===== config.mk =====
export PLATFORM = ihp-sg13g2
export DESIGN_NAME = vga_timing_gen_flat
export DESIGN_NICKNAME = d
export VERILOG_FILES = /design/src/rtl/vga_timing_gen_if.sv /design/src/rtl/vga_timing_gen.sv /design/src/flat_wrapper.sv
export SDC_FILE = /design/constraint.sdc
export NUM_CORES = 1
export LEC_CHECK = 0
export BUFFER_PORTS_ARGS = -buffer_cell sg13g2_buf_2
export CAP_MARGIN = 20
export CORE_MARGIN = 30
export CORE_UTILIZATION = 25
export CTS_CLUSTER_DIAMETER = 80
export DETAILED_ROUTE_END_ITERATION = 10
export GPL_TIMING_DRIVEN = 0
export PLACE_DENSITY = 0.4
export SETUP_SLACK_MARGIN = 0.15
export SLEW_MARGIN = 10
export SYNTH_ARGS = -nofsm -noshare
export SYNTH_HDL_FRONTEND = slang
export SYNTH_SLANG_ARGS = --single-unit

===== constraint.sdc =====
create_clock -name normalCLK -period 1.25 [get_ports normalCLK]
set_input_delay 0 -clock normalCLK [delete_from_list [all_inputs] [get_ports normalCLK]]
set_output_delay 0 -clock normalCLK [all_outputs]
set_load 0.02 [all_outputs]

===== src/rtl/vga_timing_gen_if.sv =====
`default_nettype none
// ============================================================================
// Module   : vga_timing_gen_if
// Purpose  : Bundle of raster timing signals between the timing generator and
//            its consumers (drawing, collision, video output).
// Signals  : pixEn      - pixel tick into the generator
//            HControl   - horizontal position (CW bits)
//            VControl   - vertical position (CW bits)
//            hsync      - horizontal sync, polarity set by the generator
//            vsync      - vertical sync, polarity set by the generator
//            videoOn    - position is inside the visible area
//            lineStart  - one-cycle strobe, HControl just became 0
//            frameStart - one-cycle strobe, position just became (0,0)
//            frameCount - completed-frame counter (8 bits, wraps)
// Modports : master = timing generator, slave = consumer / pixel-tick source
// Revision : 1.0 - initial release
// ============================================================================
interface vga_timing_gen_if #(
    parameter int CW = 10
);
    logic          pixEn;
    logic [CW-1:0] HControl;
    logic [CW-1:0] VControl;
    logic          hsync;
    logic          vsync;
    logic          videoOn;
    logic          lineStart;
    logic          frameStart;
    logic [7:0]    frameCount;

    modport master (
        input  pixEn,
        output HControl, VControl, hsync, vsync, videoOn,
               lineStart, frameStart, frameCount
    );

    modport slave (
        output pixEn,
        input  HControl, VControl, hsync, vsync, videoOn,
               lineStart, frameStart, frameCount
    );
endinterface
`default_nettype wire


===== src/rtl/vga_timing_gen.sv =====
`default_nettype none
// ============================================================================
// Module   : vga_timing_gen
// Purpose  : Parametrised raster timing generator. Produces horizontal and
//            vertical position counters, sync pulses, active-video flag,
//            line/frame strobes and a frame counter for any VGA-style mode.
//            Counters advance only on clock edges where pixEn is high, so the
//            block can run from the system clock with a pixel-rate tick.
// Ports    : normalCLK - system clock, all state on the rising edge
//            reset     - asynchronous, active-high, clears all state
//            vga       - vga_timing_gen_if.master (pixEn in, timing out)
// Revision : 1.0 - initial release
// ============================================================================
module vga_timing_gen #(
    parameter int H_ACTIVE  = 640,
    parameter int H_FP      = 16,
    parameter int H_SYNC    = 96,
    parameter int H_BP      = 48,
    parameter int V_ACTIVE  = 480,
    parameter int V_FP      = 10,
    parameter int V_SYNC    = 2,
    parameter int V_BP      = 33,
    parameter bit HSYNC_POL = 1'b0,
    parameter bit VSYNC_POL = 1'b0,
    parameter int CW        = 10
) (
    input  wire logic        normalCLK,
    input  wire logic        reset,
    vga_timing_gen_if.master vga
);

    localparam int c_H_TOTAL = H_ACTIVE + H_FP + H_SYNC + H_BP;
    localparam int c_V_TOTAL = V_ACTIVE + V_FP + V_SYNC + V_BP;

    localparam logic [CW-1:0] c_H_LAST     = CW'(c_H_TOTAL - 1);
    localparam logic [CW-1:0] c_V_LAST     = CW'(c_V_TOTAL - 1);
    localparam logic [CW-1:0] c_H_ACT      = CW'(H_ACTIVE);
    localparam logic [CW-1:0] c_V_ACT      = CW'(V_ACTIVE);
    localparam logic [CW-1:0] c_HS_FIRST   = CW'(H_ACTIVE + H_FP);
    localparam logic [CW-1:0] c_HS_LAST    = CW'(H_ACTIVE + H_FP + H_SYNC - 1);
    localparam logic [CW-1:0] c_VS_FIRST   = CW'(V_ACTIVE + V_FP);
    localparam logic [CW-1:0] c_VS_LAST    = CW'(V_ACTIVE + V_FP + V_SYNC - 1);

    // Reject modes whose totals do not fit the counters or have empty regions.
    generate
        if ((H_ACTIVE == 0) || (H_FP == 0) || (H_SYNC == 0) || (H_BP == 0) ||
            (V_ACTIVE == 0) || (V_FP == 0) || (V_SYNC == 0) || (V_BP == 0) ||
            (c_H_TOTAL > (1 << CW)) || (c_V_TOTAL > (1 << CW))) begin : g_param_error
            $error("vga_timing_gen: illegal timing parameters for CW=%0d", CW);
        end
    endgenerate

    logic [CW-1:0] r_h;
    logic [CW-1:0] r_v;
    logic          r_hsync;
    logic          r_vsync;
    logic          r_video;
    logic          r_line;
    logic          r_frame;
    logic [7:0]    r_fcnt;

    logic          w_h_wrap;
    logic          w_v_wrap;
    logic [CW-1:0] w_h_next;
    logic [CW-1:0] w_v_next;
    logic          w_hsync_next;
    logic          w_vsync_next;
    logic          w_video_next;

    assign w_h_wrap = (r_h == c_H_LAST);
    assign w_v_wrap = (r_v == c_V_LAST);
    assign w_h_next = w_h_wrap ? '0 : r_h + CW'(1);
    // Vertical position only moves on the horizontal wrap.
    assign w_v_next = w_h_wrap ? (w_v_wrap ? '0 : r_v + CW'(1)) : r_v;

    // Decode from the next position so the registered flags line up with
    // the registered counters in the same cycle.
    assign w_hsync_next = ((w_h_next >= c_HS_FIRST) && (w_h_next <= c_HS_LAST))
                          ? HSYNC_POL : ~HSYNC_POL;
    assign w_vsync_next = ((w_v_next >= c_VS_FIRST) && (w_v_next <= c_VS_LAST))
                          ? VSYNC_POL : ~VSYNC_POL;
    assign w_video_next = (w_h_next < c_H_ACT) && (w_v_next < c_V_ACT);

    always_ff @(posedge normalCLK or posedge reset) begin
        if (reset) begin
            r_h     <= '0;
            r_v     <= '0;
            r_hsync <= ~HSYNC_POL;
            r_vsync <= ~VSYNC_POL;
            r_video <= 1'b1;
            r_line  <= 1'b0;
            r_frame <= 1'b0;
            r_fcnt  <= 8'd0;
        end else if (vga.pixEn) begin
            r_h     <= w_h_next;
            r_v     <= w_v_next;
            r_hsync <= w_hsync_next;
            r_vsync <= w_vsync_next;
            r_video <= w_video_next;
            r_line  <= w_h_wrap;
            r_frame <= w_h_wrap & w_v_wrap;
            // Counter steps together with the frameStart strobe it accompanies.
            if (w_h_wrap && w_v_wrap) begin
                r_fcnt <= r_fcnt + 8'd1;
            end
        end else begin
            // Strobes are a single system-clock cycle wide whatever pixEn does.
            r_line  <= 1'b0;
            r_frame <= 1'b0;
        end
    end

    assign vga.HControl   = r_h;
    assign vga.VControl   = r_v;
    assign vga.hsync      = r_hsync;
    assign vga.vsync      = r_vsync;
    assign vga.videoOn    = r_video;
    assign vga.lineStart  = r_line;
    assign vga.frameStart = r_frame;
    assign vga.frameCount = r_fcnt;

endmodule
`default_nettype wire


===== src/flat_wrapper.sv =====
// flat-port wrapper written by rule: the top's interface ports become plain ports
module vga_timing_gen_flat 
#(
    parameter int H_ACTIVE  = 640,
    parameter int H_FP      = 16,
    parameter int H_SYNC    = 96,
    parameter int H_BP      = 48,
    parameter int V_ACTIVE  = 480,
    parameter int V_FP      = 10,
    parameter int V_SYNC    = 2,
    parameter int V_BP      = 33,
    parameter bit HSYNC_POL = 1'b0,
    parameter bit VSYNC_POL = 1'b0,
    parameter int CW        = 10
)
  (normalCLK, reset, vga_pixEn, vga_HControl, vga_VControl, vga_hsync, vga_vsync, vga_videoOn, vga_lineStart, vga_frameStart, vga_frameCount);
  vga_timing_gen_if #(.CW(CW)) vga_i ();
  input  wire logic normalCLK;
  input  wire logic reset;
  input wire logic [$bits(vga_i.pixEn)-1:0] vga_pixEn;
  output wire logic [$bits(vga_i.HControl)-1:0] vga_HControl;
  output wire logic [$bits(vga_i.VControl)-1:0] vga_VControl;
  output wire logic [$bits(vga_i.hsync)-1:0] vga_hsync;
  output wire logic [$bits(vga_i.vsync)-1:0] vga_vsync;
  output wire logic [$bits(vga_i.videoOn)-1:0] vga_videoOn;
  output wire logic [$bits(vga_i.lineStart)-1:0] vga_lineStart;
  output wire logic [$bits(vga_i.frameStart)-1:0] vga_frameStart;
  output wire logic [$bits(vga_i.frameCount)-1:0] vga_frameCount;
  assign vga_i.pixEn = vga_pixEn;
  assign vga_HControl = vga_i.HControl;
  assign vga_VControl = vga_i.VControl;
  assign vga_hsync = vga_i.hsync;
  assign vga_vsync = vga_i.vsync;
  assign vga_videoOn = vga_i.videoOn;
  assign vga_lineStart = vga_i.lineStart;
  assign vga_frameStart = vga_i.frameStart;
  assign vga_frameCount = vga_i.frameCount;
  vga_timing_gen #(.H_ACTIVE(H_ACTIVE), .H_FP(H_FP), .H_SYNC(H_SYNC), .H_BP(H_BP), .V_ACTIVE(V_ACTIVE), .V_FP(V_FP), .V_SYNC(V_SYNC), .V_BP(V_BP), .HSYNC_POL(HSYNC_POL), .VSYNC_POL(VSYNC_POL), .CW(CW)) u_core (.normalCLK(normalCLK), .reset(reset), .vga(vga_i));
endmodule

==> results.md, run 1 <==
- Synth cell types: 30
- Net switching fraction of the power: 0.236
- Core area: 12300 µm²
- Final Util: 0.365
- Non-filler cells, final: 289
- Slowest stage delay, CP: 240 ps
- Die width: 173 µm
- Crit-path slowest cell: or4_1
- Cell Rows: 29
- CP Launch Type: flip-flop
- Power share of the sequential group: 0.619
- Dpl hpwl: 5300 µm
- Pins over their fanout limit: 0
- Int Pwr: 2.07 mW
- Clk Latency, worst-skew pair: 230 ps
- Crit. End Element: flip-flop
- WL per Instance: 25.7 µm
- Most frequent cells in the layout: 47 x buf_2, 35 x buf_1, 25 x dfrbpq_1, 22 x inv_1, 16 x xnor2_1
- First-pass DRT Iterations: 4
- Reg clk slew, reported paths: 40 ps
- Num ports: 36
- Ys flop type: dfrbpq_1
- Fillers: 818
- CTS Buf Count: 9
- RSZ-0062 raised after global routing: yes
- Final min period: 1380 ps
- Die area: 29800 µm²
- Via density per instance: 5.38
- Post-Route WL: 7420 µm
- YS warnings: 1
- #FFs+latches synth: 33
- Worst Path Arrival: 1490 ps
- Placed Area: 3630 µm²
- Share of layout cells above drive strength 1: 0.353
- Achievable Freq: 0.727 GHz
- CTS tree: built
- Worst path required time: 1360 ps
- First-pass GRT wire length: 11100 µm
- Crit path max fanout: 8
- Psw: 640 µW
- Vias in the first global route: 1694
- Hold crit path type: input port to flip-flop
- LEAKAGE: 511 nW
- Critical path class: flip-flop to flip-flop
- Total count of hold-check failures in the final report: 0
- Status: finished with violations
- Remaining global-route overflow: 0
- Mapped Nets: 185
- Final worst setup slack: -125 ps
- Antenna diode count: 0
- PwrDens: 603 nW/µm²
- Failing checks: negative setup slack
- Post-route design area: 4490 µm²
- Via count: 1555
- Pins Over Slew Limit: 0
- Combinational fraction of design power: 0.172
- Total track usage: 0.0351
- Port bufs: 35
- Antenna violations before repair: 0
- N_taps: 0
- Max transition margin: 0.897
- Area grow syn2layout: 41.5%
- Largest net degree at the start of global routing: 9
- Worst VDD drop: 6220 µV
- Synthesized area: 3180 µm²
- Starting DRT DRC Count: 33
- Final nets: 287
- RePlAce Congestion: 0.506
- Root Buffer: buf_4
- Sequential cell area fraction in the yosys report: 0.509
- CP bufs+invs: 2
- Post-route ant nets: 0
- Chip Height: 173 µm
- CP cell instances: or2_1 > buf_2 > buf_2 > or4_1 > or4_1 > a221oi_1 > a21o_1
- Clk pwr share: 0.209
- Commonest non-fill, non-tap cell in the layout: buf_2
- Sum Neg Setup Slack: -795 ps
- CTS Buffer Depth: 2
- # Max-Cap Violations: 0
- Final Cycle Share: 1.10
- Least-Margin Pin Slew: 258 ps
- Drc violations: 0
- Clk_skew: 5.26 ps
- Starting Density: 0.258
- H-Tree Level Count: 3
- Setup Viol. Count Final: 16
- Worst slack at placement: -435 ps
- Mapped Cells: 182
- Worst path top cell family by delay: simple AND/OR/NAND/NOR gates
- Dpl cells: 228
- CTS sink cnt: 33
- Syn avg cell area: 17.4 µm²
-- worst min-delay path, stage by stage --
cell	delay, ps
buf_2	80
buf_16	80
nand2_1	40
xnor2_1	50
-- power by group through the flow --
stage / clock network, mW / logic (mW) / registers, mW
2_1_floorplan: 0 / 0.182 / 1.73
4_1_cts: 0.587 / 0.408 / 1.68
3_5_place_dp: 0 / 0.385 / 1.70
6_report: 0.565 / 0.465 / 1.68
5_1_grt: 0.635 / 0.510 / 1.69
3_3_place_gp: 0 / 0.371 / 1.70
-- cell families (layout without fill, tap and decap cells) --
logic type             Yosys count  in the layout  share of synthesized area
AO/OA/AOI/OAI                   23             23                     0.0743
multiplexers                     1              1                    0.00571
buffers and inverters           22            129                     0.0629
flip-flops                      33             33                      0.509
XOR/XNOR                        22             22                      0.101
AND/OR/NAND/NOR                 81             81                      0.247
-- Yosys cell counts (3+ instances only) --
| library cell | instances | area (µm²) |
|---|---|---|
| or2_1 | 3 | 27.2 |
| nand2b_1 | 5 | 45.4 |
| nor4_1 | 8 | 87.1 |
| nor3_1 | 7 | 63.5 |
| a21o_1 | 3 | 38.1 |
| inv_1 | 16 | 87.1 |
| dfrbpq_1 | 33 | 1620 |
| nor2_1 | 8 | 58.1 |
| a21oi_1 | 3 | 27.2 |
| or4_1 | 3 | 43.5 |
| and2_1 | 4 | 36.3 |
| nand4_1 | 9 | 98.0 |
| a22oi_1 | 3 | 32.5 |
| nand2_1 | 14 | 102 |
| xnor2_1 | 16 | 232 |
| nand3_1 | 10 | 90.7 |
| xor2_1 | 6 | 87.1 |
| o21ai_1 | 12 | 109 |
-- path summary, 6_finish.rpt --
check	from	end	slack [ps]	cells past startpoint
hold reg to reg	u_core.vga.frameCount[7]	u_core.vga.frameCount[7]	280	1
min in group asynchronous	reset	u_core.vga.HControl[9]	190	3
max in group asynchronous	reset	u_core.vga.HControl[1]	730	4
setup / recovery	u_core.vga.HControl[5]	u_core.vga.vsync	-130	7
setup reg to reg	u_core.vga.HControl[5]	u_core.vga.vsync	-130	7
hold / removal	vga_pixEn	u_core.vga.HControl[4]	60	4
-- repair_timing --
item                       CTS  global route
pin swaps                   16            10
gates resized for setup     26            21
setup buffers               27            18
hold buffers                 0             0
setup endpoints to repair   26            26
-- per-stage QoR --
| stage | total power [mW] | hold slack, ps |
|---|---|---|
| after floorplan | 1.91 | 140 |
| after global placement | 2.07 | 249 |
| after detailed placement | 2.08 | 247 |
| after CTS | 2.68 | 41.5 |
| after global routing | 2.84 | 32.7 |
| final | 2.71 | 55.2 |
-- sequential cells by signal, indices dropped and copies added, names as in the netlist --
| name | cells |
|---|---|
| u_core.vga.videoOn | 1 |
| u_core.vga.HControl | 10 |
| u_core.vga.lineStart | 1 |
| u_core.vga.frameStart | 1 |
| u_core.vga.vsync | 1 |
| u_core.vga.hsync | 1 |
| u_core.vga.VControl | 10 |
| u_core.vga.frameCount | 8 |
-- per-layer routing --
layer   vias to the layer above  part of all wire  routed length (µm)  track usage
Metal5                        -                 0                   0            0
Metal4                        0            0.0069                  51            0
Metal3                       17              0.46                3430       0.0588
Metal2                      667              0.53                3940       0.0844
Metal1                      871                 -                   -            -
-- cell type report --
class / count / area (µm²) / area share
repair buffers: 91 / 992 / 0.221
clock inverters: 7 / 38.1 / 0.00848
multi-input cells: 127 / 1490 / 0.332
flip-flops and latches: 33 / 1630 / 0.363
inverters: 16 / 92.5 / 0.0206
plain buffers: 6 / 114 / 0.0254
clock buffers: 9 / 131 / 0.0291
Note: power is estimated with default switching activity, not from simulation.
==> run 2: changes to the inputs <==
MAX_ROUTING_LAYER = Metal4   (was unset)
SETUP_SLACK_MARGIN = unset   (was 0.15)
SKIP_LAST_GASP = 1   (was unset)
==> run 2 against run 1 <==
- the run still ends with negative setup slack unresolved
- design area is 2.1% lower
- critical path depth is 1 higher
- sequential share of layout area is 1.1 points higher
- routed wire length grew 3.7%
- highest routed layer unchanged
==> results.md, run 2 (synthesis results as in run 1) <==
- HP Start: vga_pixEn
- Max transition margin: 0.903 (+0.00533)
- Worst path required time: 1360 ps (about the same)
- CTS tree: built
- Total count of hold-check failures in the final report: 0 (unchanged)
- CTS Buf Count: 9 (unchanged)
- Core area: 12300 µm² (unchanged)
- Status: finished with violations
- Starting DRT DRC Count: 78 (+140%)
- Crit. End Element: flip-flop
- Share of layout cells above drive strength 1: 0.339 (-0.0139)
- H-Tree Level Count: 3 (unchanged)
- Hold depth: 4 (unchanged)
- Final Cycle Share: 1.03 (-0.0730)
- CP Launch Type: flip-flop
- Hold_buf cts: 0 (unchanged)
- Dpl cells: 229 (+0.44%)
- Slowest stage delay, CP: 210 ps (-30 ps)
- Dpl hpwl: 5270 µm (-0.47%)
- Root Buffer: buf_4
- Cell Rows: 29 (unchanged)
- Pins over their fanout limit: 0 (unchanged)
- Crit-path slowest cell: dfrbpq_2
- Port bufs: 35 (unchanged)
- Clk_skew: 8.55 ps (+3.29 ps)
- CTS sink cnt: 33 (unchanged)
- Worst path top cell family by delay: simple AND/OR/NAND/NOR gates
- Post-Route WL: 7700 µm (+3.7%)
- Hold crit path type: input port to flip-flop
- Antenna violations before repair: 0 (unchanged)
- Starting Density: 0.258 (unchanged)
- Achievable Freq: 0.779 GHz (+7.1%)
- WL per Instance: 26.4 µm (+2.6%)
- Post-route ant nets: 0 (unchanged)
- Final worst setup slack: -34.2 ps (+91.2 ps)
- PwrDens: 636 nW/µm² (+5.5%)
- Die area: 29800 µm² (unchanged)
- Setup slack, reg-to-reg: -30 ps (+90 ps)
- Crit path max fanout: 3 (-5)
- Final nets: 290 (+1.0%)
- Total track usage: 0.0498 (+0.0147)
- Critical path class: flip-flop to flip-flop
- CP cell instances: buf_8 > nand4_1 > buf_2 > nor4_2 > buf_2 > nand2_1 > nor4_2 > nand2b_1
- CTS Buffer Depth: 2 (unchanged)
- Final min period: 1280 ps (-91.2 ps)
- Via count: 1657 (+6.6%)
- Setup Viol. Count Final: 3 (-13)
- Least-Margin Pin Slew: 244 ps (-13.4 ps)
- Die width: 173 µm (unchanged)
- Num ports: 36 (unchanged)
- Reg clk slew, reported paths: 40 ps (about the same)
- Fillers: 842 (+2.9%)
- RSZ-0062 raised after global routing: yes
- R2R depth: 8 (+1)
- Vias in the first global route: 1710 (+0.94%)
- Worst Path Arrival: 1400 ps (-90 ps)
- Drc violations: 0 (unchanged)
- Remaining global-route overflow: 0 (unchanged)
- Hold endpoint: u_core.vga.vsync
- LEAKAGE: 510 nW (-0.17%)
- First-pass DRT Iterations: 4 (unchanged)
- Area grow syn2layout: 38.5%
- Antenna diode count: 0 (unchanged)
- Pins Over Slew Limit: 0 (unchanged)
- CP bufs+invs: 3 (+1)
- Clk Latency, worst-skew pair: 230 ps (about the same)
- Worst VDD drop: 3390 µV (-45%)
- Failing checks: negative setup slack
- # Max-Cap Violations: 0 (unchanged)
- Chip Height: 173 µm (unchanged)
- RePlAce Congestion: 0.611 (+21%)
- First-pass GRT wire length: 11400 µm (+2.9%)
- Non-filler cells, final: 292 (+1.0%)
- Hold slack: 64.7 ps (+9.58 ps)
- Via density per instance: 5.67 (+5.5%)
- Largest net degree at the start of global routing: 9 (unchanged)
- Most frequent cells in the layout: 43 x buf_1, 43 x buf_2, 23 x inv_1, 18 x dfrbpq_1, 16 x xnor2_1
- R2r startpoint: u_core.vga.HControl[2]
- RR Endpoint: u_core.vga.VControl[9]
- N_taps: 0 (unchanged)
## run 2: stage by stage
step                       util  setup slack (ps)  instance area [µm²]  TNS (ps)  total power [mW]
after floorplan               -              3.14                 3190         0              1.91
final                     0.357             -34.2                 4400     -66.4              2.80
after global placement    0.285              -221                 3510     -2910              2.07
after detailed placement  0.292              -473                 3590     -7440              2.08
after CTS                 0.337             -62.2                 4150     -94.2              2.75
after global routing      0.357             -94.6                 4400      -809              2.94
## run 2: worst register-to-register path, delay by kind of cell, from the launching register on
family / cells / stage delay (ps)
and+or+nand+nor: 5 / 620
buffers and inverters: 3 / 340
DFF: 1 / 210
## run 2: power breakdown
group | switching, mW | total, mW | internal [mW]
combinational | 0.303 | 0.584 | 0.280
sequential | 0.0740 | 1.65 | 1.58
clock | 0.282 | 0.563 | 0.280
total | 0.659 | 2.80 | 2.14
## run 2: repair_timing
action	in CTS	in global routing
setup buffers	32	20
pin swaps	16	32
resized for setup	24	27
hold endpoints to repair	0	0
setup endpoints to repair	22	18
## run 2: metal layers
layer,vias to the layer above,track usage,wire [µm]
Metal1,874,-,-
Metal3,26,0.0619,3480
Metal4,0,0,154
Metal5,-,-,0
Metal2,757,0.0841,4060
## run 2: area by class of cell
type	instances	area, µm²	share of cell area
clock buffer	9	131	0.0297
inverter	16	87.1	0.0198
buffer	5	90.7	0.0206
multi-input combinational	127	1480	0.336
clock inverter	7	38.1	0.00867
timing repair buffer	95	931	0.212
sequential	33	1640	0.374
## run 2: worst max path at each step
| stage | start | end | slack [ps] | depth (start not counted) |
|---|---|---|---|---|
| global placement | u_core.vga.HControl[0] | u_core.vga.VControl[4] | -220 | 5 |
| global route | u_core.vga.HControl[0] | u_core.vga.VControl[9] | -90 | 8 |
| finish | u_core.vga.HControl[2] | u_core.vga.VControl[9] | -30 | 8 |
| CTS | u_core.vga.HControl[7] | u_core.vga.vsync | -60 | 7 |
| floorplan | u_core.vga.HControl[2] | u_core.vga.frameCount[5] | 3 | 6 |
| detailed placement | u_core.vga.HControl[7] | u_core.vga.frameCount[7] | -470 | 9 |
